### src/rtl/lsu_pkg.sv
// Shared LSU constants: bus widths, size codes, FSM encodings and the alignment helper.
// The optional misalignment trap is enabled by defining LSU_MISALIGN_TRAP_EN.
`ifndef DataBus
`define DataBus 31:0
`endif
`ifndef DataAddrBus
`define DataAddrBus 31:0
`endif

package lsu_pkg;

    localparam logic [1:0] SZ_BYTE = 2'b00;
    localparam logic [1:0] SZ_HALF = 2'b01;
    localparam logic [1:0] SZ_WORD = 2'b10;
    localparam logic [1:0] SZ_RSVD = 2'b11;

    localparam logic [2:0] S_IDLE   = 3'd0;
    localparam logic [2:0] S_LOAD   = 3'd1;
    localparam logic [2:0] S_STORE  = 3'd2;
    localparam logic [2:0] S_RMW_RD = 3'd3;
    localparam logic [2:0] S_RMW_WR = 3'd4;
    localparam logic [2:0] S_RESP   = 3'd5;

    function automatic logic misaligned(input logic [1:0] size, input logic [1:0] lsb);
        misaligned = ((size == SZ_HALF) && lsb[0]) || ((size == SZ_WORD) && (lsb != 2'b00));
    endfunction

endpackage

### src/rtl/lsu_extend.sv
// Load data extraction: byte/half taken from the MSB end of the RAM word (big-endian),
// zero- or sign-extended; words pass through unchanged.
module lsu_extend
    import lsu_pkg::*;
(
    input  logic [`DataBus] rdata,
    input  logic [1:0]      size,
    input  logic            is_unsigned,
    output logic [`DataBus] ext
);

    logic fill;

    always_comb begin
        fill = ~is_unsigned & rdata[31];
        ext  = rdata;
        case (size)
            SZ_BYTE: ext = {{24{fill}}, rdata[31:24]};
            SZ_HALF: ext = {{16{fill}}, rdata[31:16]};
            default: ext = rdata;
        endcase
    end

endmodule

### src/rtl/lsu.sv
// Load/store unit: one request at a time, sub-word stores via read-modify-write.
// Define LSU_MISALIGN_TRAP_EN to reject misaligned half/word accesses with resp_err.
`ifndef DataBus
`define DataBus 31:0
`endif
`ifndef DataAddrBus
`define DataAddrBus 31:0
`endif

module lsu
    import lsu_pkg::*;
#(
    parameter bit RESP_ERR_ON_RSVD = 1'b1
) (
    input  logic                clk,
    input  logic                rst,
    input  logic                req_valid,
    output logic                req_ready,
    input  logic                req_we,
    input  logic [1:0]          req_size,
    input  logic                req_unsigned,
    input  logic [`DataAddrBus] req_addr,
    input  logic [`DataBus]     req_wdata,
    output logic                resp_valid,
    output logic [`DataBus]     resp_rdata,
    output logic                resp_err,
    output logic                ram_we,
    output logic [`DataAddrBus] ram_waddr,
    output logic [`DataBus]     ram_wdata,
    output logic                ram_re,
    output logic [`DataAddrBus] ram_raddr,
    input  logic [`DataBus]     ram_rdata
);

    logic [2:0]          state;
    logic [`DataAddrBus] addr_q;
    logic [`DataBus]     wdata_q;
    logic [`DataBus]     merge_q;
    logic [`DataBus]     rdata_q;
    logic [1:0]          size_q;
    logic                uns_q;
    logic                err_q;

    logic                hs;
    logic [1:0]          eff_size;
    logic                rsvd_err;
    logic                align_err;
    logic [`DataBus]     ext_data;
    logic [`DataBus]     merged;

    assign req_ready = (state == S_IDLE) && !rst;
    assign hs        = req_valid && req_ready;

    // Reserved size either errors out or degrades to a plain word access.
    always_comb begin
        eff_size = req_size;
        rsvd_err = 1'b0;
        if (req_size == SZ_RSVD) begin
            if (RESP_ERR_ON_RSVD) rsvd_err = 1'b1;
            else                  eff_size = SZ_WORD;
        end
    end

`ifdef LSU_MISALIGN_TRAP_EN
    assign align_err = misaligned(eff_size, req_addr[1:0]);
`else
    assign align_err = 1'b0;
`endif

    always_comb begin
        merged = wdata_q;
        case (size_q)
            SZ_BYTE: merged = {wdata_q[7:0],  merge_q[23:0]};
            SZ_HALF: merged = {wdata_q[15:0], merge_q[15:0]};
            default: merged = wdata_q;
        endcase
    end

    lsu_extend u_extend (
        .rdata       (ram_rdata),
        .size        (size_q),
        .is_unsigned (uns_q),
        .ext         (ext_data)
    );

    assign ram_re     = !rst && ((state == S_LOAD) || (state == S_RMW_RD));
    assign ram_we     = !rst && ((state == S_STORE) || (state == S_RMW_WR));
    assign ram_raddr  = addr_q;
    assign ram_waddr  = addr_q;
    assign ram_wdata  = merged;
    assign resp_valid = (state == S_RESP);
    assign resp_rdata = rdata_q;
    assign resp_err   = err_q;

    always_ff @(posedge clk) begin
        if (rst) begin
            state   <= S_IDLE;
            addr_q  <= '0;
            wdata_q <= '0;
            merge_q <= '0;
            rdata_q <= '0;
            size_q  <= SZ_BYTE;
            uns_q   <= 1'b0;
            err_q   <= 1'b0;
        end else begin
            case (state)
                S_IDLE: begin
                    if (hs) begin
                        addr_q  <= req_addr;
                        wdata_q <= req_wdata;
                        size_q  <= eff_size;
                        uns_q   <= req_unsigned;
                        rdata_q <= '0;
                        err_q   <= rsvd_err | align_err;
                        if (rsvd_err | align_err)  state <= S_RESP;
                        else if (!req_we)          state <= S_LOAD;
                        else if (eff_size == SZ_WORD) state <= S_STORE;
                        else                       state <= S_RMW_RD;
                    end
                end
                S_LOAD: begin
                    rdata_q <= ext_data;
                    state   <= S_RESP;
                end
                S_STORE:  state <= S_RESP;
                S_RMW_RD: begin
                    merge_q <= ram_rdata;
                    state   <= S_RMW_WR;
                end
                S_RMW_WR: state <= S_RESP;
                S_RESP:   state <= S_IDLE;
                default:  state <= S_IDLE;
            endcase
        end
    end

endmodule

### config.mk
export PLATFORM = asap7
export DESIGN_NAME = lsu
export DESIGN_NICKNAME = d
export VERILOG_FILES = /design/src/rtl/lsu_pkg.sv /design/src/rtl/lsu_extend.sv /design/src/rtl/lsu.sv
export SDC_FILE = /design/constraint.sdc
export NUM_CORES = 1
export LEC_CHECK = 0
export BUFFER_PORTS_ARGS = -buffer_cell BUFx3_ASAP7_75t_R
export CAP_MARGIN = 15
export CORE_MARGIN = 1
export CORE_UTILIZATION = 45
export CORNER = BC
export DETAILED_ROUTE_END_ITERATION = 10
export GPL_TIMING_DRIVEN = 0
export PLACE_DENSITY = 0.71
export SLEW_MARGIN = 20
export SYNTH_ARGS = -nofsm -noshare
export SYNTH_HDL_FRONTEND = slang
export SYNTH_HIERARCHICAL = 1
export SYNTH_MINIMUM_KEEP_SIZE = 0
export SYNTH_SLANG_ARGS = --single-unit
### constraint.sdc
# times in ps, capacitances in fF
create_clock -name clk -period 290 [get_ports clk]
set_input_delay 14.5 -clock clk [delete_from_list [all_inputs] [get_ports clk]]
set_output_delay 14.5 -clock clk [all_outputs]
set_load 10 [all_outputs]
==> summary.txt, run 1 <==
CTS
  – CTS tree: done
  – Clock slew at reported path FFs: 12 ps
  – Clock sink count: around 130
  – Post_cts resized: 0
  – Clock Root Buffer: BUFx4
  – TritonCTS Buffers: 17
  – Postcts setup bufs: 0
  – CTS Hold Bufs: roughly 230
  – CTS Buffer Depth: 2
  – H-tree levels: 4
  – Clock Latency Late Sink: 61 ps

Synthesis
  – Unique masters post-synth: 26
  – Syn_nets: a little under 900
  – Synth top area cells: DFFHQNx1 40%, OA211x2 14%, AO21x1 8.9%
  – Synth Warn #: 33
  – Post-synthesis sequential area ratio: roughly two fifths
  – Share of the synthesized area in the top cell type: 39.6%
  – Mapped cell area: 93.6 um2
  – Post-synthesis cell count: 778
  – Area leader, netlist: DFFHQNx1
  – Avg Cell Area, Syn: 0.120 um2
  – Number of synthesized register bits: 127

Drt
  – Via density per instance: 6.65
  – Via count: about 9500
  – Drt pass-1 iters: 4
  – Routed WL: 2860 um
  – Drt wl/cell: 1.99 um
  – Initial DRC count: 243
  – Post-route DRC violation count: 0
  – DRT antenna net count: 0

Worst setup path
  – Critical Path Sink Type: output port
  – CP max stage cell: DFFHQNx1
  – Critical Path Start Type: register
  – Most frequent CP cell: BUFx2
  – CP required: around 280 ps
  – Largest fanout on the critical path: 10
  – Critical path origin: state[1]$_SDFFE_PP0P_
  – Critical Path, Cell by Cell: BUFx2 -> BUFx2 -> XOR2x2 -> AND3x1 -> BUFx3
  – Reg2Reg Launch Point: size_q[1]$_SDFFE_PP0P_
  – Crit path kind: reg -> out
  – CP arrival: 245 ps
  – CP delay by family, top: buffers and inverters
  – Largest stage delay on the critical path: 53 ps
  – Worst Path Buf+Inv: 3

Layout
  – Fill cell count: 1081
  – Leading cell type in the layout, fill and taps excluded: BUFx2
  – Final net count: 1419
  – Antenna Cells: 0
  – Most frequent cells in the layout: 378 x BUFx2, 237 x BUFx3, 130 x INVx1
  – Area Growth Syn to Fin: 53.1%
  – Fraction of layout cells with a size suffix above 1: a little under two thirds
  – Final core occ: 69.8%

Timing
  – Crit share post-route: around nine tenths
  – FMAX: 3.86 GHz
  – RSZ-0062 raised after global routing: false
  – Setup violators final: 0
  – Final hold violations: 0
  – Setup TNS: 0 ps
  – Slew @ Worst Pin: 54.0 ps
  – Tmin final: 259 ps
  – Skew final: roughly 3.4 ps
  – Normalized max-slew margin: 83.1%
  – Slew Limit Fails: 0

Die
  – Num ports: 236
  – Die span in x: approximately 16 um
  – Initial Utilization: 45.6%
  – Full die area: 270 um2
  – Core box area: 206 um2
  – Row count: 53
  – Die Y: 16.4 um

Global routing
  – Total congestion overflow: 0
  – Vias in the first global route: a little over 9000
  – GR Util All Layers: about an eighth
  – First-pass GRT wire length: 4330 um
  – Largest net degree at the start of global routing: 17

Power
  – Clock Power Share: between 30% and 40%
  – Pwr Total: between 2 and 2.5 mW
  – Reg power frac: ~32%
  – Internal: 1.59 mW
  – Power Dens Cells: ~17000 nW/um2
  – VDD IR max: 6.24 mV
  – Pleak: 99.1 nW
  – Switching Fraction: 33.4%
  – Switching pwr: approximately 0.8 mW
  – Combinational share of power: 35.5%

Min path
  – HP Class: in -> reg
  – Hold_sp: req_addr[16]

Outcome
  – Outcome: finished clean

Job
  – Max cap viols: 0

Placed design
  – Port buffer count: 234
  – Final HPWL DP: 2020 um
  – RePlAce Congestion: 0.587
## cell usage after synthesis, drive strengths merged
master and count:
OR3 2, AO32 32, OA211 110, NAND2 32
NOR3 1, OR4 24, AND4 1, NAND3 1
OA22 7, NOR2 32, AND2 18, DFFHQN 127
BUF 103, INV 134, AND3 9, XOR2 1
OA31 1, AO21 125, OA21 18
## registers in the layout (all words and copies together), names as in the netlist
name        cells
ram_raddr      32
resp_rdata     32
wdata_q        32
merge_q        24
state           3
size_q          2
resp_err        1
uns_q           1
## worst min-delay path, cell delays in order
cell and delay (ps):
BUFx2 11, BUFx3 11, BUFx2 12, AO21x1 14, BUFx2 13
## final timing paths
check	to	slack (ps)	cells past startpoint
max	ram_we	31	5
min	ram_raddr[16]$_SDFFE_PP0P_	1	5
min reg2reg	merge_q[5]$_SDFFE_PP0P_	54	2
max reg2reg	resp_rdata[9]$_SDFFE_PP0P_	68	7
## cells by family after synthesis
family,after synthesis,share of synthesized area [%]
compound gates,293,33.1
simple gates,120,12.1
xor+xnor,1,0.171
flops,127,39.6
buf+inv,237,15.0
## power by group through the flow
| stage | Combinational [mW] | Sequential, mW | Clock (mW) |
|---|---|---|---|
| after floorplan | 0.549 | 0.786 | 0 |
| after CTS | 0.824 | 0.769 | 0.772 |
| after global placement | 0.741 | 0.788 | 0 |
| final | 0.846 | 0.769 | 0.771 |
| after global routing | 0.869 | 0.771 | 0.793 |
| after detailed placement | 0.741 | 0.789 | 0 |
## stage by stage
stage | instance area [um2] | instances | hold slack, ps | setup WS, ps
CTS | 140 | 1381 | -22.1 | 32.7
finish | 143 | 1434 | 1.48 | 30.7
global route | 143 | 1434 | -0.00330 | 24.4
floorplan | 93.6 | 778 | 18.1 | 96.1
global placement | 117 | 1118 | 29.0 | 69.1
detailed placement | 117 | 1118 | 29.1 | 67.9
## layer usage
metal	GRT usage, %	wire, um	up-vias
M1	-	-	3720
M2	27.0	994	4892
M3	25.0	1380	748
M4	4.81	326	173
M5	4.41	161	2
M6	0	0	0
M7	0	0	-
## layout make-up
cell class                      instances  area, um2  area share (%)
Inverter                              134       5.98            4.17
Tap cell                              106       3.09            2.16
Timing Repair Buffer                  519       41.2            28.8
Clock inverter                          6      0.496           0.346
Sequential cell                       127       37.0            25.8
Buffer                                103       8.08            5.63
Clock buffer                           25       4.93            3.44
Multi-Input combinational cell        414       42.5            29.7
Power figures use the tool's default switching activity.
==> run 2: changes to the inputs <==
==> constraint.sdc (replaced) <==
# times in ps, capacitances in fF
create_clock -name clk -period 290 [get_ports clk]
set_input_delay 58 -clock clk [delete_from_list [all_inputs] [get_ports clk]]
set_output_delay 58 -clock clk [all_outputs]
set_load 10 [all_outputs]
==> run 2 against run 1 <==
- first-iteration DRC count fell by 0.82%
- largest power group is now sequential cells
- sequential power is essentially flat
- die area is the same
- via count is 14% lower
- cell count fell by 20%
- global-route usage is 1.1 points lower
- clock power about the same
- setup slack worse by 21 ps
- clock skew is 0.17 ps higher
- hold slack better by 6.8 ps
- critical path type unchanged
- sequential share of layout area rose by 4.4 points
==> summary.txt, run 2 (synthesis results as in run 1) <==
Outcome
  – Outcome: finished clean

Die
  – Core box area: 206 um2 (unchanged)
  – Row count: 53 (unchanged)
  – Die Y: 16.4 um (unchanged)
  – Die span in x: 16.4 um (unchanged)
  – Initial Utilization: 45.6% (unchanged)
  – Full die area: 270 um2 (unchanged)
  – Num ports: 236 (unchanged)

Timing
  – Normalized max-slew margin: 83.1% (about the same)
  – Setup violators final: 0 (unchanged)
  – Slew @ Worst Pin: 54.2 ps (+0.255 ps)
  – Setup TNS: 0 ps (unchanged)
  – Final hold violations: 0 (unchanged)
  – FMAX: 3.57 GHz (-7.4%)
  – RSZ-0062 raised after global routing: false
  – Worst Slack Setup Final: 9.85 ps (-20.9 ps)
  – Crit share post-route: 96.6% (+7.2 points)
  – Hold slack: 8.32 ps (+6.84 ps)
  – Skew final: 3.56 ps (+0.165 ps)
  – Slew Limit Fails: 0 (unchanged)
  – Tmin final: 280 ps (+20.9 ps)

CTS
  – CTS Hold Bufs: 0 (-100%)
  – CTS tree: done
  – Clock slew at reported path FFs: 11 ps (about the same)
  – Clock Root Buffer: BUFx4
  – Clock Latency Late Sink: 61 ps (about the same)
  – TritonCTS Buffers: 17 (unchanged)
  – H-tree levels: 4 (unchanged)
  – Clock sink count: 127 (unchanged)
  – CTS Buffer Depth: 2 (unchanged)

Worst setup path
  – Largest stage delay on the critical path: 45 ps (-7 ps)
  – Reg2Reg Launch Point: size_q[1]$_SDFFE_PP0P_
  – CP arrival: 222 ps (-23 ps)
  – CP required: 232 ps (-44 ps)
  – Critical Path, Cell by Cell: INVx1 -> BUFx2 -> AO21x1 -> BUFx3
  – CP max stage cell: DFFHQNx1
  – Critical path origin: size_q[1]$_SDFFE_PP0P_
  – Critical Path Start Type: register
  – Largest fanout on the critical path: 15 (+5)
  – Crit path kind: reg -> out
  – Critical Path Sink Type: output port

Power
  – Power Dens Cells: 18600 nW/um2 (+12%)
  – Pleak: 86.0 nW (-13%)
  – Pwr Total: 2.28 mW (-4.4%)
  – VDD IR max: 6.29 mV (+0.83%)

Job
  – Max cap viols: 0 (unchanged)

Drt
  – Routed WL: 2580 um (-9.9%)
  – DRT M2 WL: 933 um (-6.1%)
  – Via count: 8229 (-14%)
  – M3 wire length: 1130 um (-18%)
  – Highest routed metal layer: M5
  – M4 wire length: 314 um (-3.7%)
  – Drt wl/cell: 2.24 um (+12%)
  – Initial DRC count: 241 (-0.82%)
  – Post-route DRC violation count: 0 (unchanged)
  – Via density per instance: 7.16 (+7.6%)
  – DRT antenna net count: 0 (unchanged)
  – Drt pass-1 iters: 4 (unchanged)

Placed design
  – Placed Cells: 1118 (unchanged)
  – RePlAce Congestion: 0.587 (unchanged)
  – Final HPWL DP: 2020 um (unchanged)
  – Port buffer count: 234 (unchanged)
  – Post-place instance area: 117 um2 (unchanged)
  – Placement Setup Slack: 54.7 ps (-13.2 ps)

Global routing
  – Largest net degree at the start of global routing: 17 (unchanged)
  – Total congestion overflow: 0 (unchanged)
  – GR Util All Layers: 11.5% (-1.1 points)
  – First-pass GRT wire length: 3890 um (-10%)
  – Vias in the first global route: 7727 (-15%)

Layout
  – Antenna Cells: 0 (unchanged)
  – Non-filler cells, final: 1150 (-20%)
  – Final net count: 1135 (-20%)
  – Fill cell count: 1148 (+6.2%)
  – Area Growth Syn to Fin: 31.1%
  – Design area: 123 um2 (-14%)
  – Most frequent cells in the layout: 240 x BUFx3, 130 x INVx1, 126 x DFFHQNx1
  – Leading cell type in the layout, fill and taps excluded: BUFx3
  – Fraction of layout cells with a size suffix above 1: 53.8% (-9.8 points)
  – Final core occ: 59.7% (-10 points)

Min path
  – HP Class: in -> reg
  – Hold_sp: req_addr[25]
==> run 2: critical path, delay by kind of cell, from the launching register on <==
kind	cells	cell delay [ps]
flip-flops	1	45
AO/OA/AOI/OAI	1	24
buffers and inverters	3	89
==> run 2: area by class of cell <==
type | instances | area (um2) | share of cell area (%)
multi-input cells | 414 | 42.5 | 34.7
flip-flops and latches | 127 | 37.0 | 30.2
repair buffers | 236 | 20.6 | 16.8
plain buffers | 102 | 8.02 | 6.53
inverters | 134 | 5.98 | 4.87
clock buffers | 25 | 4.93 | 4.01
well taps | 106 | 3.09 | 2.52
clock inverters | 6 | 0.496 | 0.404
==> run 2: what timing repair did <==
item                       4_1_cts  5_1_grt
gates resized for setup          1        1
setup endpoints to repair        1        4
cloned                           0        0
setup buffers                    0        2
==> run 2: final timing paths <==
path,end,slack [ps],cells past startpoint
max,ram_wdata[28],10,4
min,ram_raddr[25]$_SDFFE_PP0P_,8,2
max reg2reg,resp_rdata[25]$_SDFFE_PP0P_,70,7
min reg2reg,merge_q[8]$_SDFFE_PP0P_,54,2
==> run 2: where the power goes <==
part	internal, mW	switching, mW
Clock	0.481	0.287
Sequential	0.743	0.0255
Combinational	0.292	0.452
Total	1.52	0.764
==> run 2: per-layer routing <==
layer,track usage (%),vias to the layer above
M4,4.74,169
M7,0,-
M6,0,0
M3,20.5,633
M2,25.8,4275
M1,-,3152
M5,5.76,0
==> run 3: changes to the inputs <==
--- a/config.mk
+++ b/config.mk
@@ -10,9 +10,10 @@
 export CORE_MARGIN = 1
 export CORE_UTILIZATION = 45
 export CORNER = BC
+export CTS_CLUSTER_DIAMETER = 50
 export DETAILED_ROUTE_END_ITERATION = 10
 export GPL_TIMING_DRIVEN = 0
-export PLACE_DENSITY = 0.71
+export PLACE_DENSITY = 0.72
 export SLEW_MARGIN = 20
 export SYNTH_ARGS = -nofsm -noshare
 export SYNTH_HDL_FRONTEND = slang
==> run 3 against run 2 <==
- clock skew fell by 0.65 ps
- total power is 3.9% higher
- combinational power barely moved
- clock-buffer cell count did not move
- critical endpoint is now ram_wdata[23]
- largest power group is now the clock network
==> summary.txt, run 3 (synthesis results as in run 1) <==
Power
  – Power Dens Cells: 19200 nW/um2 (+3.2%)
  – VDD IR max: 6.02 mV (-4.3%)
  – Clock Power Share: 36.2% (+2.5 points)
  – Switching pwr: 0.781 mW (+2.1%)
  – Reg power frac: 32.4% (-1.3 points)
  – Internal: 1.59 mW (+4.8%)
  – Combinational share of power: 31.4% (-1.2 points)
  – Pwr Total: 2.37 mW (+3.9%)
  – Switching Fraction: 33.0% (-0.57 points)
  – Pleak: 86.8 nW (+0.97%)

Layout
  – Leading cell type in the layout, fill and taps excluded: BUFx3
  – Fraction of layout cells with a size suffix above 1: 53.9% (about the same)
  – Final core occ: 60.1% (+0.38 points)
  – Antenna Cells: 0 (unchanged)
  – Non-filler cells, final: 1151 (+0.087%)
  – Final net count: 1135 (unchanged)
  – Most frequent cells in the layout: 240 x BUFx3, 130 x INVx1, 126 x DFFHQNx1
  – Design area: 124 um2 (+0.63%)
  – Area Growth Syn to Fin: 31.9%

Die
  – Die Y: 16.4 um (unchanged)
  – Die span in x: 16.4 um (unchanged)
  – Num ports: 236 (unchanged)
  – Full die area: 270 um2 (unchanged)
  – Initial Utilization: 45.6% (unchanged)
  – Core box area: 206 um2 (unchanged)
  – Row count: 53 (unchanged)

Worst setup path
  – CP max stage cell: DFFHQNx1
  – CP arrival: 224 ps (+2 ps)
  – Largest fanout on the critical path: 15 (unchanged)
  – Critical Path Sink Type: output port
  – CP delay by family, top: buffers and inverters
  – Crit path kind: reg -> out
  – Largest stage delay on the critical path: 45 ps (about the same)
  – CP required: 232 ps (about the same)
  – Critical Path, Cell by Cell: INVx1 -> BUFx2 -> AO21x1 -> BUFx3
  – Worst Path Buf+Inv: 3 (unchanged)
  – Critical Path Start Type: register

CTS
  – CTS Buffer Depth: 2 (unchanged)
  – Clock slew at reported path FFs: 14 ps (+3 ps)
  – CTS tree: done
  – Clock Root Buffer: BUFx4
  – TritonCTS Buffers: 17 (unchanged)
  – H-tree levels: 4 (unchanged)
  – Clock sink count: 127 (unchanged)
  – Clock Latency Late Sink: 61 ps (about the same)

Timing
  – Worst Slack Setup Final: 7.52 ps (-2.33 ps)
  – RSZ-0062 raised after global routing: false
  – Slew Limit Fails: 0 (unchanged)
  – Tmin final: 282 ps (+2.33 ps)
  – Crit share post-route: 97.4% (+0.80 points)
  – Hold slack: 6.67 ps (-1.64 ps)
  – Skew final: 2.91 ps (-0.652 ps)
  – Normalized max-slew margin: 82.8% (-0.24 points)
  – Setup TNS: 0 ps (unchanged)
  – Slew @ Worst Pin: 55.0 ps (+0.754 ps)
  – Setup violators final: 0 (unchanged)
  – Final hold violations: 0 (unchanged)
  – FMAX: 3.54 GHz (-0.82%)

Drt
  – Drt wl/cell: 2.23 um (-0.44%)
  – Routed WL: 2570 um (-0.35%)
  – Drt pass-1 iters: 4 (unchanged)
  – Via density per instance: 7.07 (-1.2%)
  – DRT antenna net count: 0 (unchanged)
  – Via count: 8134 (-1.2%)
  – Initial DRC count: 207 (-14%)
  – Post-route DRC violation count: 0 (unchanged)

Global routing
  – Largest net degree at the start of global routing: 17 (unchanged)
  – Vias in the first global route: 7578 (-1.9%)
  – GR Util All Layers: 11.4% (-0.076 points)
  – First-pass GRT wire length: 3840 um (-1.4%)
  – Total congestion overflow: 0 (unchanged)

Placed design
  – Post-place instance area: 117 um2 (unchanged)
  – RePlAce Congestion: 0.590 (+0.56%)
  – Placement Setup Slack: 56.7 ps (+2.03 ps)
  – Placed Cells: 1118 (unchanged)
  – Final HPWL DP: 2020 um (+0.22%)
  – Port buffer count: 234 (unchanged)

Job
  – Max cap viols: 0 (unchanged)

Outcome
  – Outcome: finished clean

Min path
  – HP Class: in -> reg
run 3: cell types whose count changed in the layout (fill, tap and decap cells not counted):
cell,delta
BUFx12,-3
INVx6,+2
BUFx24,+3
INVx3,-1
run 3: repair_timing:
action                     4_1_cts  5_1_grt
setup endpoints to repair        1        4
setup buffers                    0        2
pin swaps                        0        0
gates resized for setup          1        1
hold buffers                     0        0
run 3: worst register-to-register path, stage delays in order (launching register included):
cell and delay, ps:
DFFHQNx1 44, INVx1 32, BUFx2 40, INVx4 18, AND3x4 27, BUFx6f 17, AO21x2 19, AO32x1 21
run 3: routing by layer:
metal / up-vias / GRT usage, % / wire, um
M7: - / 0 / 0
M6: 0 / 0 / 0
M5: 0 / 5.47 / 184
M4: 172 / 4.53 / 325
M3: 644 / 20.4 / 1130
M2: 4165 / 25.9 / 931
M1: 3153 / - / -
run 3: power groups by stage:
stage	Clock, mW	Combinational [mW]	Sequential, mW
2_1_floorplan	0	0.549	0.786
3_3_place_gp	0	0.741	0.788
3_5_place_dp	0	0.742	0.788
4_1_cts	0.861	0.743	0.769
5_1_grt	0.884	0.765	0.770
6_report	0.857	0.744	0.768
run 3: path summary, 6_finish.rpt:
| path | from | endpoint | slack [ps] | cells after the start |
|---|---|---|---|---|
| worst max-delay path | size_q[1]$_SDFFE_PP0P_ | ram_wdata[23] | 8 | 4 |
| worst min-delay path | req_addr[16] | ram_raddr[16]$_SDFFE_PP0P_ | 7 | 2 |
| worst max register to register | size_q[1]$_SDFFE_PP0P_ | resp_rdata[25]$_SDFFE_PP0P_ | 69 | 7 |
| worst min register to register | merge_q[11]$_SDFFE_PP0P_ | merge_q[11]$_SDFFE_PP0P_ | 54 | 2 |
run 3: area by class of cell:
class | instances | area, um2
inverter | 134 | 5.98
sequential | 127 | 37.0
fill | 1178 | 82.0
clock inverter | 7 | 0.656
tap | 106 | 3.09
timing repair buffer | 236 | 20.6
multi-input combinational | 414 | 42.5
clock buffer | 25 | 5.54
buffer | 102 | 8.02
